### config.mk
export PLATFORM = ihp-sg13g2
export DESIGN_NAME = fpga_computer
export DESIGN_NICKNAME = d
export VERILOG_FILES = /design/src/rtl/fpga_computer_pkg.sv /design/src/rtl/fpga_computer_program_counter.sv /design/src/rtl/fpga_computer.sv
export SDC_FILE = /design/constraint.sdc
export NUM_CORES = 1
export LEC_CHECK = 0
export BUFFER_PORTS_ARGS = -buffer_cell sg13g2_buf_4
export CAP_MARGIN = 10
export CORE_ASPECT_RATIO = 0.75
export CORE_MARGIN = 30
export CORE_UTILIZATION = 50
export CTS_CLUSTER_SIZE = 4
export DETAILED_ROUTE_END_ITERATION = 12
export PLACE_DENSITY = 0.71
export REMOVE_ABC_BUFFERS = 1
export SETUP_SLACK_MARGIN = 0.2
export SLEW_MARGIN = 20
export SYNTH_ARGS = -nofsm -noshare
export SYNTH_HDL_FRONTEND = slang
export SYNTH_SLANG_ARGS = --single-unit
### constraint.sdc
create_clock -name CLK -period 1.4 [get_ports CLK]
set_clock_uncertainty 0.1 [all_clocks]
set_input_delay 0.28 -clock CLK [delete_from_list [all_inputs] [get_ports CLK]]
set_output_delay 0.28 -clock CLK [all_outputs]
set_load 0.02 [all_outputs]
### src/rtl/fpga_computer_pkg.sv
// Shared slot map and ALU helper for the bus-based FPGA computer.
package fpga_computer_pkg;
  localparam logic [3:0] SLOT_PC  = 4'd0;
  localparam logic [3:0] SLOT_MAR = 4'd1;
  localparam logic [3:0] SLOT_RAM = 4'd2;
  localparam logic [3:0] SLOT_A   = 4'd3;
  localparam logic [3:0] SLOT_B   = 4'd4;
  localparam logic [3:0] SLOT_ALU = 4'd5;
  localparam logic [3:0] SLOT_OUT = 4'd6;
  localparam logic [3:0] SLOT_IR  = 4'd7;

  function automatic logic [7:0] alu_result(input logic [7:0] a, input logic [7:0] b,
                                            input logic sub);
    return sub ? (a - b) : (a + b);
  endfunction
endpackage

### src/rtl/fpga_computer_program_counter.sv
// 4-bit program counter: a load takes precedence over counting; wraps 15 -> 0.
module program_counter (
  input  logic       clk,
  input  logic       reset,
  input  logic       en,
  input  logic       load,
  input  logic [3:0] load_val,
  output logic [3:0] count
);
  always_ff @(posedge clk or posedge reset) begin
    if (reset)     count <= 4'd0;
    else if (load) count <= load_val;
    else if (en)   count <= count + 4'd1;
  end
endmodule

### src/rtl/fpga_computer.sv
// Bus-oriented teaching computer: 16 selectable slots around one bus register.
module fpga_computer
  import fpga_computer_pkg::*;
(
  input  logic       CLK,
  input  logic       RESET,
  input  logic [3:0] SEL,
  input  logic [7:0] PRGM_IN,
  input  logic       GO,
  input  logic       EN,
  input  logic       OE,
  input  logic       WE,
  input  logic       PRGM,
  input  logic       HLT,
  output logic [3:0] COUNT,
  output logic [7:0] BUS_OUT,
  output logic       ON
);
  logic [3:0] w_pc;
  logic [3:0] r_mar;
  logic [7:0] r_a, r_b, r_out, r_ir, r_bus;
  logic       r_halt;
  logic [7:0] r_ram [16];

  logic       w_wr;
  logic [7:0] w_wr_data;
  logic [7:0] w_rd;
  logic       w_pc_load, w_pc_en;

  assign w_wr      = GO && (PRGM || WE);
  assign w_wr_data = PRGM ? PRGM_IN : r_bus;
  assign w_pc_load = w_wr && (SEL == SLOT_PC);
  assign w_pc_en   = GO && EN && (SEL == SLOT_PC) && !r_halt;

  program_counter u_pc (
    .clk      (CLK),
    .reset    (RESET),
    .en       (w_pc_en),
    .load     (w_pc_load),
    .load_val (w_wr_data[3:0]),
    .count    (w_pc)
  );

  always_comb begin
    w_rd = 8'h00;
    case (SEL)
      SLOT_PC:  w_rd = {4'h0, w_pc};
      SLOT_MAR: w_rd = {4'h0, r_mar};
      SLOT_RAM: w_rd = r_ram[r_mar];
      SLOT_A:   w_rd = r_a;
      SLOT_B:   w_rd = r_b;
      SLOT_ALU: w_rd = alu_result(r_a, r_b, EN);
      SLOT_OUT: w_rd = r_out;
      SLOT_IR:  w_rd = r_ir;
      default:  w_rd = 8'h00;
    endcase
  end

  always_ff @(posedge CLK or posedge RESET) begin
    if (RESET) begin
      r_mar  <= 4'd0;
      r_a    <= 8'h00;
      r_b    <= 8'h00;
      r_out  <= 8'h00;
      r_ir   <= 8'h00;
      r_bus  <= 8'h00;
      r_halt <= 1'b0;
    end else begin
      // Halt latches even with GO low; only RESET clears it.
      if (HLT) r_halt <= 1'b1;
      if (GO) begin
        if (PRGM)    r_bus <= PRGM_IN;
        else if (OE) r_bus <= w_rd;
      end
      if (w_wr) begin
        case (SEL)
          SLOT_MAR: r_mar <= w_wr_data[3:0];
          SLOT_A:   r_a   <= w_wr_data;
          SLOT_B:   r_b   <= w_wr_data;
          SLOT_OUT: r_out <= w_wr_data;
          SLOT_IR:  r_ir  <= w_wr_data;
          default:  ;
        endcase
      end
    end
  end

  // RAM contents survive reset; writes are merely suppressed while it is held.
  always_ff @(posedge CLK) begin
    if (!RESET && w_wr && (SEL == SLOT_RAM)) r_ram[r_mar] <= w_wr_data;
  end

  assign COUNT   = w_pc;
  assign BUS_OUT = r_bus;
  assign ON      = !r_halt;
endmodule

==> results of run 1 <==
[cell usage in the layout, fill, tap and decap left out, types with 4 or more instances in the layout]
master / n
a21oi_1: 70
a21oi_2: 30
a221oi_1: 13
a22oi_1: 19
and2_1: 13
and2_2: 4
buf_1: 115
buf_16: 30
buf_2: 42
buf_4: 46
buf_8: 107
dfrbpq_1: 170
dfrbpq_2: 7
inv_1: 35
mux2_1: 8
mux4_1: 40
nand2_1: 82
nand2_2: 48
nand2b_1: 6
nand3_1: 8
nand4_1: 5
nor2_1: 57
nor2_2: 36
nor2b_1: 12
nor3_1: 6
nor3_2: 8
nor4_2: 4
o21ai_1: 127
or2_1: 8
tiehi: 128
xnor2_1: 12
[power breakdown]
group	total, mW	switching (mW)	internal (mW)
Combinational	3.24	1.40	1.84
Clock	5.10	1.68	3.42
Sequential	7.82	0.314	7.51
[kinds of logic (layout without fill, tap and decap cells)]
logic type                after synthesis  after routing  share of synthesized area
xor gates and xnor gates               14             14                     0.0120
buffers and inverters                 113            378                     0.0694
other                                   1            128                   0.000428
muxes                                  48             48                     0.0985
AOI/OAI and AO/OA                     263            263                      0.149
and+or+nand+nor                       314            314                      0.159
DFF                                   177            177                      0.512
[layout make-up]
| type | count | area (µm²) |
|---|---|---|
| timing repair buffer | 292 | 4280 |
| tie | 128 | 929 |
| fill | 1471 | 10600 |
| sequential | 177 | 8680 |
| clock inverter | 15 | 81.6 |
| clock buffer | 49 | 1500 |
| inverter | 22 | 127 |
| multi-input combinational | 639 | 7480 |
[critical path, delay by kind of cell (launching register included)]
kind / cells / cell delay [ns]
simple gates: 2 / 0.17
compound gates: 2 / 0.21
flops: 1 / 0.23
buf+inv: 2 / 0.25
mux: 2 / 0.48
[flip-flops by register name, summed over array words and instances, names as in the netlist]
register and flops:
r_a 8, r_ram 128, r_out 8, BUS_OUT 8, u_pc.count 4, r_mar 4, r_halt 1, r_b 8
r_ir 8
[final timing paths]
path | to | depth (start not counted) | from | slack (ns)
setup / recovery | BUS_OUT[7]$_DFFE_PP0P_ | 8 | r_mar[0]$_DFFE_PP0P_ | -0.16
hold / removal | BUS_OUT[3]$_DFFE_PP0P_ | 3 | PRGM_IN[3] | 0.03
setup reg to reg | BUS_OUT[7]$_DFFE_PP0P_ | 8 | r_mar[0]$_DFFE_PP0P_ | -0.16
hold reg to reg | r_ram[1][0]$_DFFE_PP_ | 2 | r_ram[1][0]$_DFFE_PP_ | 0.18
max in group asynchronous | r_out[0]$_DFFE_PP0P_ | 3 | RESET | 0.68
min in group asynchronous | r_out[2]$_DFFE_PP0P_ | 2 | RESET | 0.22
[metal layers]
| layer | global-route usage | vias up |
|---|---|---|
| Metal1 | - | 4094 |
| Metal5 | 0.000754 | - |
| Metal3 | 0.140 | 212 |
| Metal4 | 0.000144 | 2 |
| Metal2 | 0.182 | 3701 |
[through the flow]
| step | power, mW | worst slack [ns] |
|---|---|---|
| finish | 16.2 | -0.164 |
| global route | 16.7 | -0.247 |
| CTS | 16.0 | -0.114 |
| detailed placement | 10.7 | -0.267 |
| global placement | 10.7 | -0.226 |
| floorplan | 9.61 | -0.899 |
[repair_timing]
item,CTS,global route
setup buffers,13,11
hold buffers,1,0
hold endpoints to repair,1,0
setup endpoints to repair,135,136
pin swaps,30,25
resized for setup,81,116
cloned,0,0
==> metrics, run 1 <==
post-synthesis sequential area ratio=0.512; # clock sinks=177; Worst Max-Slew Pin Slew=0.340 ns; setup slack after layout=-0.164 ns; GPL Wtd Cong=0.500; post-synth top area share=0.512; worst setup path class=flop to flop; maximum clock path buffer count=3; routed wl Metal4=1030 µm; die area=59,800 µm²; ys flop type=dfrbpq_1; DR vias/cell=6.06; largest net degree at the start of global routing=17; net count reported at finish=1,329; initial DRC count=532; via count=8,009; Setup crit start kind=flop; Fin. Hold Viols=0; Metal3 WL=17,400 µm; Clock Root Buffer=buf_8; fmax=639 MHz; Mapped Area=16,900 µm²; Static Leak=877 nW; Yosys top cell by area=dfrbpq_1; most frequent cell after synthesis=dfrbpq_1; CTS Buf Count=49; CP endpoint kind=flop; Starting Density=0.503; maximum VDD drop=52.6 mV; setup violators final=17; Clock transition at path regs=0.03 ns; worst path arrival time=1.71 ns; setup TNS=-0.923 ns; Cells after Synth=930; largest cells by area after synthesis=dfrbpq_1 (51%), mux4_1 (9.0%), o21ai_1 (6.8%), a21oi_1 (5.1%), nand2_1 (5.1%); worst-path fanout max=8; dpl hpwl=27,000 µm; DR pass1 iterations=4; drt drc=0; GR Overflow Total=0; status=finished, violations left; Tightest Hold Check Type=input port to flop; max cap viols=0; pins over their fanout limit=1; Cell Pwr Density=700 nW/µm²; CP max stage cell=mux4_1; failing checks=max-fanout violations, negative setup slack; Synthesis Warnings=1; Tmin final=1.56 ns; worst hold margin=0.0325 ns; Final Max Slew Viols=0; vias in the first global route=7,979; num rows=42; IO Pins=33; DP Area=20,000 µm²; antenna violations before repair=0; Avg WL per Cell=28.4 µm; max_slew headroom=0.864; RSZ-0062 raised after global routing=true; Final Cell Area=23,100 µm²; register bit total from synthesis=177; area grow syn2layout=36.3%; # Taps=0; CTS H-tree lvls=5; CP cell instances=buf_8 -> buf_2 -> mux4_1 -> mux4_1 -> a21oi_1 -> nor3_1 -> a21oi_1 -> nand4_1; die width=273 µm; Crit path largest cell delay=0.27 ns; Total GRT Usage=0.0798; final WL=37,500 µm; post-route ant nets=0; Req. time, crit path=1.54 ns; chip height=219 µm; core region area=33,700 µm²; Synth top cells by count=dfrbpq_1 (177), o21ai_1 (127), nand2_1 (118); Finished Core Util=0.685; CTS tree=built; ant diodes=0; Avg Inst Size Synth=18.2 µm²; fin cells=1,322; port bufs=32; Max Used Layer=Metal5; global-route wire length before repair=55,500 µm; fin crit share=1.12; share of layout cells above drive strength 1=0.281; Worst-Skew Late Latency=0.37 ns; Cell variety after synth=42; wl on Metal2=19,100 µm; dpl cells=1,233
(Power assumes the default switching activity.)
==> run 2, diff against run 1 <==
--- a/config.mk
+++ b/config.mk
@@ -15,7 +15,9 @@
 export PLACE_DENSITY = 0.71
 export REMOVE_ABC_BUFFERS = 1
 export SETUP_SLACK_MARGIN = 0.2
+export SKIP_LAST_GASP = 1
 export SLEW_MARGIN = 20
 export SYNTH_ARGS = -nofsm -noshare
 export SYNTH_HDL_FRONTEND = slang
 export SYNTH_SLANG_ARGS = --single-unit
+export TNS_END_PERCENT = 10
==> run 2 against run 1 <==
Net effect:
- the run still ends with max-fanout violations, negative setup slack unresolved
- clock power about the same
- hold slack improved by 0.0025 ns
- wire length decreased by 6.8%
- sequential cell count unchanged
- global-route usage decreased by 0.23 points
- die area unchanged
- critical path type unchanged
- highest routed layer unchanged
==> metrics, run 2 (synthesis gave the netlist of run 1 again) <==
status=finished, violations left; failing checks=max-fanout violations, negative setup slack; die width=273 µm (unchanged); most common cell after layout, fill and taps aside=dfrbpq_1; overall power=16.0 mW (-1.3%); CP endpoint kind=flop; fin crit share=1.11 (-0.00216); Req. time, crit path=1.54 ns (about the same); CTS tree=built; Top reg by flops=r_ram; Avg WL per Cell=26.8 µm (-5.8%); Clock transition at path regs=0.03 ns (about the same); max cap viols=0 (unchanged); setup TNS=-0.763 ns (+0.160 ns); dpl hpwl=27,000 µm (unchanged); Starting Density=0.503 (unchanged); hold_sp=PRGM_IN[3]; setup violators final=7 (-10); port bufs=32 (unchanged); core region area=33,700 µm² (unchanged); r2r worst-path depth=8 (unchanged); Clock Root Buffer=buf_8; Fin. Hold Viols=0 (unchanged); Tightest Hold Check Type=input port to flop; via count=7,805 (-2.5%); antenna violations before repair=0 (unchanged); hold path cells=3 (unchanged); GR Overflow Total=0 (unchanged); Final Max Slew Viols=0 (unchanged); IO Pins=33 (unchanged); dpl cells=1,233 (unchanged); Setup crit start kind=flop; chip height=219 µm (unchanged); Worst Max-Slew Pin Slew=0.354 ns (+0.0132 ns); vias in the first global route=7,924 (-0.69%); Worst R2R Start=r_mar[0]$_DFFE_PP0P_; Critical Path Start=r_mar[0]$_DFFE_PP0P_; Switching Share=0.206 (-0.00410); net count reported at finish=1,315 (-1.1%); # clock sinks=177 (unchanged); most frequent cells in the layout=dfrbpq_1 (172), tiehi (128), o21ai_1 (127), buf_1 (122), nand2_1 (117); num rows=42 (unchanged); setup slack after layout=-0.161 ns (+0.00303 ns); max_slew headroom=0.859 (-0.00525); post-route ant nets=0 (unchanged); fin cells=1,308 (-1.1%); die area=59,800 µm² (unchanged); area grow syn2layout=29.3%; Total GRT Usage=0.0774 (-0.00234); sw power=3.28 mW (-3.2%); Cell Pwr Density=728 nW/µm² (+4.0%); CTS H-tree lvls=5 (unchanged); pins over their fanout limit=1 (unchanged); initial DRC count=425 (-20%); largest net degree at the start of global routing=17 (unchanged); # Taps=0 (unchanged); worst setup path class=flop to flop; clock share of power=0.318 (+0.002); Static Leak=912 nW (+4.0%); maximum VDD drop=50.2 mV (-4.6%); share of layout cells above drive strength 1=0.194 (-0.0864); maximum clock path buffer count=3 (unchanged); fmax=641 MHz (+0.19%); ant diodes=0 (unchanged); drt drc=0 (unchanged); internal power=12.7 mW (-0.80%); RSZ-0062 raised after global routing=true; Finished Core Util=0.650 (-0.0351); Flop pwr share=0.489 (+0.005); DR pass1 iterations=5 (+1); GPL Wtd Cong=0.500 (unchanged); CTS Buf Count=49 (unchanged); Tmin final=1.56 ns (-0.00303 ns); Logic pwr share=0.193 (-0.007); DR vias/cell=5.97 (-1.5%); worst path arrival time=1.71 ns (about the same); final WL=35,000 µm (-6.8%); worst-path fanout max=8 (unchanged); Worst-Skew Late Latency=0.37 ns (about the same); max reg flops=128 (unchanged); global-route wire length before repair=53,900 µm (-2.8%)
==> run 2: cell types whose count changed in the layout (fill, tap and decap cells not counted), moves of 7 or more <==
cell / change
a21oi_1: +25
a21oi_2: -25
buf_1: +7
buf_4: +26
buf_8: -40
nand2_1: +35
nand2_2: -35
nor2_1: +30
nor2_2: -30
==> run 2: worst max-delay path, cell delays in order (launching register included) <==
cell and delay, ns:
dfrbpq_2 0.23, buf_8 0.12, buf_2 0.13, mux4_1 0.26
mux4_1 0.20, a21oi_1 0.14, nor3_1 0.06, a21oi_1 0.08
nand4_1 0.11
==> run 2: final cells by class <==
cell class	count	area, µm²
tie	128	929
sequential	177	8680
clock buffer	49	1500
fill	1587	11800
clock inverter	15	81.6
multi-input combinational	639	7110
timing repair buffer	278	3480
inverter	22	123
==> run 2: worst paths after layout <==
kind                                     endpoint  slack [ns]
setup reg to reg           BUS_OUT[7]$_DFFE_PP0P_       -0.16
hold reg to reg            r_ram[11][5]$_DFFE_PP_        0.18
max in group asynchronous    r_out[0]$_DFFE_PP0P_        0.69
setup / recovery           BUS_OUT[7]$_DFFE_PP0P_       -0.16
hold / removal             BUS_OUT[3]$_DFFE_PP0P_        0.04
min in group asynchronous    r_out[2]$_DFFE_PP0P_        0.22
==> run 2: per-layer routing <==
layer	vias to the layer above	wire length (µm)	part of all wire	GRT usage
Metal5	-	179	0.0051	0.00128
Metal4	12	868	0.025	0.000504
Metal3	177	16800	0.48	0.139
Metal2	3569	17100	0.49	0.172
Metal1	4047	-	-	-
==> run 2: through the flow <==
stage	hold WS (ns)	cell area, µm²	worst slack (ns)
final	0.0351	21900	-0.161
after global routing	0.0216	21900	-0.247
after CTS	0.0159	21800	-0.114
after detailed placement	0.176	20000	-0.267
after global placement	0.171	20000	-0.226
after floorplan	0.162	16800	-0.899
==> run 2: repair_timing <==
item | CTS | global route
hold endpoints to repair | 1 | 0
cloned | 0 | 0
hold buffers | 1 | 0
setup endpoints to repair | 135 | 136
setup buffers | 6 | 4
resized for setup | 20 | 7
pin swaps | 22 | 14
==> run 2: power by group through the flow <==
stage | Combinational, mW | Clock (mW) | Sequential, mW
floorplan | 1.64 | 0 | 7.96
detailed placement | 2.89 | 0 | 7.84
finish | 3.07 | 5.08 | 7.80
CTS | 3.03 | 5.11 | 7.79
global placement | 2.84 | 0 | 7.83
global route | 3.29 | 5.34 | 7.84
==> run 3, diff against run 2 <==
--- a/config.mk
+++ b/config.mk
@@ -9,10 +9,9 @@
 export CAP_MARGIN = 10
 export CORE_ASPECT_RATIO = 0.75
 export CORE_MARGIN = 30
-export CORE_UTILIZATION = 50
+export CORE_UTILIZATION = 35
 export CTS_CLUSTER_SIZE = 4
 export DETAILED_ROUTE_END_ITERATION = 12
-export PLACE_DENSITY = 0.71
 export REMOVE_ABC_BUFFERS = 1
 export SETUP_SLACK_MARGIN = 0.2
 export SKIP_LAST_GASP = 1
==> run 3 against run 2 <==
Net effect:
- the flow still finishes with violations (max-fanout violations, negative setup slack)
- largest cell class unchanged
- clock power up 0.8%
- sequential power is essentially flat
- power increased by 0.85%
- fmax down 3.2%
- sequential share of layout area shrank 0.61 points
- count of clock-buffer cells in the layout unchanged
==> metrics, run 3 (synthesis gave the netlist of run 1 again) <==
Flop pwr share=0.484 (-0.005); Finished Core Util=0.465 (-0.186); max reg flops=128 (unchanged); core region area=47,900 µm² (+42%); drt drc=0 (unchanged); ant diodes=0 (unchanged); pins over their fanout limit=1 (unchanged); # Taps=0 (unchanged); setup violators final=7 (unchanged); Fin. Hold Viols=0 (unchanged); via count=7,767 (-0.49%); Static Leak=1770 nW (+94%); Metal3 WL=16,000 µm (-4.9%); register area=8680 µm² (unchanged); Final Cell Area=22,300 µm² (+1.6%); worst path arrival time=1.76 ns (+0.05 ns); DR pass1 iterations=5 (unchanged); failing checks=max-fanout violations, negative setup slack; worst setup path class=flop to flop; max cap viols=0 (unchanged); Tmin final=1.61 ns (+0.0518 ns); routed wl Metal4=925 µm (+6.6%); # clock sinks=177 (unchanged); most frequent cells in the layout=dfrbpq_1 (172), buf_1 (133), tiehi (128), o21ai_1 (127), nand2_1 (118); post-route ant nets=0 (unchanged); sw power=3.32 mW (+1.3%); wl on Metal2=17,100 µm (-0.22%); clock share of power=0.318 (about the same); Top reg by flops=r_ram; CTS tree=built; maximum clock path buffer count=3 (unchanged); Starting Density=0.354 (-0.149); setup slack after layout=-0.213 ns (-0.0518 ns); die area=78,700 µm² (+32%); largest net degree at the start of global routing=17 (unchanged); Worst-Skew Late Latency=0.38 ns (about the same); port bufs=32 (unchanged); Cell Pwr Density=723 nW/µm² (-0.71%); Switching Share=0.207 (+0.000879); global-route wire length before repair=53,400 µm (-0.95%); Clock Root Buffer=buf_8; multi-input logic area=7150 µm² (+0.66%); fin crit share=1.15 (+0.0370); Logic pwr share=0.197 (+0.004); num rows=50 (+19%); fmax=620 MHz (-3.2%); Tightest Hold Check Type=input port to flop; max_slew headroom=0.906 (+0.0471); IO Pins=33 (unchanged); CP endpoint kind=flop; Setup crit start kind=flop; DR vias/cell=5.80 (-2.7%); CTS Buf Count=49 (unchanged); net count reported at finish=1,345 (+2.3%); GPL Wtd Cong=0.466 (-6.9%); Clock transition at path regs=0.03 ns (about the same); Worst Max-Slew Pin Slew=0.235 ns (-0.118 ns); CTS H-tree lvls=5 (unchanged); status=finished, violations left; maximum VDD drop=16.0 mV (-68%); worst slack at placement=-0.291 ns (-0.0239 ns); chip height=251 µm (+14%); final WL=34,000 µm (-2.8%); share of layout cells above drive strength 1=0.212 (+0.0181); Avg WL per Cell=25.4 µm (-5.0%); die width=314 µm (+15%); GR Overflow Total=0 (unchanged); fillers=2,738 (+73%); Req. time, crit path=1.55 ns (about the same); dpl hpwl=26,600 µm (-1.7%); vias in the first global route=8,040 (+1.5%); Total GRT Usage=0.0576 (-0.0199); DP Area=20,100 µm² (+0.47%); Final Max Slew Viols=0 (unchanged); initial DRC count=300 (-29%); internal power=12.8 mW (+0.74%); most common cell after layout, fill and taps aside=dfrbpq_1; worst-path fanout max=4 (-4); antenna violations before repair=0 (unchanged); RSZ-0062 raised after global routing=true; area grow syn2layout=31.3%
## run 3: cell types whose count changed in the layout (fill, tap and decap cells not counted), moves of 3 or more
cell / delta
buf_4: -14
buf_2: +20
a21oi_2: +4
buf_8: +16
buf_16: -3
nor2_1: -3
a21oi_1: -4
buf_1: +11
nor2_2: +3
## run 3: cell type report
class                   instances  area share
flip-flops and latches        177       0.390
tie cells                     128      0.0417
clock buffers                  49      0.0676
clock inverters                15     0.00367
multi-input cells             639       0.321
inverters                      22     0.00546
repair buffers                308       0.170
## run 3: power by group through the flow
| stage | clock network [mW] | registers, mW | logic [mW] |
|---|---|---|---|
| after global routing | 5.40 | 7.84 | 3.42 |
| final | 5.12 | 7.79 | 3.18 |
| after detailed placement | 0 | 7.84 | 2.89 |
| after CTS | 5.16 | 7.79 | 3.06 |
| after global placement | 0 | 7.83 | 2.85 |
| after floorplan | 0 | 7.96 | 1.64 |
## run 3: layer usage
metal / track usage / vias to the layer above / share of wire
Metal5: 0 / - / 0
Metal4: 0.000328 / 0 / 0.027
Metal3: 0.101 / 156 / 0.47
Metal2: 0.132 / 3503 / 0.50
Metal1: - / 4108 / -
## run 3: critical path: stages (launching register included)
cell	delay [ns]
dfrbpq_2	0.19
buf_2	0.09
buf_1	0.06
or4_1	0.23
buf_2	0.10
buf_1	0.07
a22oi_1	0.08
o21ai_1	0.07
mux2_1	0.13
a21oi_2	0.11
buf_1	0.10
nand4_1	0.09
nand4_1	0.07
## run 3: worst paths after layout
path | start | endpoint | slack [ns] | cells past startpoint
max | r_b[0]$_DFFE_PP0P_ | BUS_OUT[7]$_DFFE_PP0P_ | -0.21 | 12
min | PRGM_IN[3] | BUS_OUT[3]$_DFFE_PP0P_ | 0.08 | 3
min reg2reg | r_ram[10][7]$_DFFE_PP_ | r_ram[10][7]$_DFFE_PP_ | 0.18 | 2
max in group asynchronous | RESET | r_ir[1]$_DFFE_PP0P_ | 0.75 | 4
max reg2reg | r_b[0]$_DFFE_PP0P_ | BUS_OUT[7]$_DFFE_PP0P_ | -0.21 | 12
min in group asynchronous | RESET | r_mar[3]$_DFFE_PP0P_ | 0.14 | 2
## run 3: what timing repair did
| action | CTS | global route |
|---|---|---|
| endpoints found under the setup margin | 136 | 142 |
| setup buffers | 9 | 13 |
| pin swaps | 21 | 24 |
| hold buffers | 1 | 0 |
| gates resized for setup | 29 | 26 |
| hold endpoints to repair | 1 | 0 |
| cloned | 0 | 0 |
## run 3: per-stage QoR
step           setup TNS [ns]  power, mW  cells  hold WS, ns
3_5_place_dp           -21.00       10.7   1251        0.176
5_1_grt                 -2.30       16.7   1338       0.0364
4_1_cts                 -1.04       16.0   1325       0.0424
3_3_place_gp           -17.70       10.7   1251        0.171
6_report                -1.23       16.1   1338       0.0803
2_1_floorplan          -85.94       9.61    966        0.162
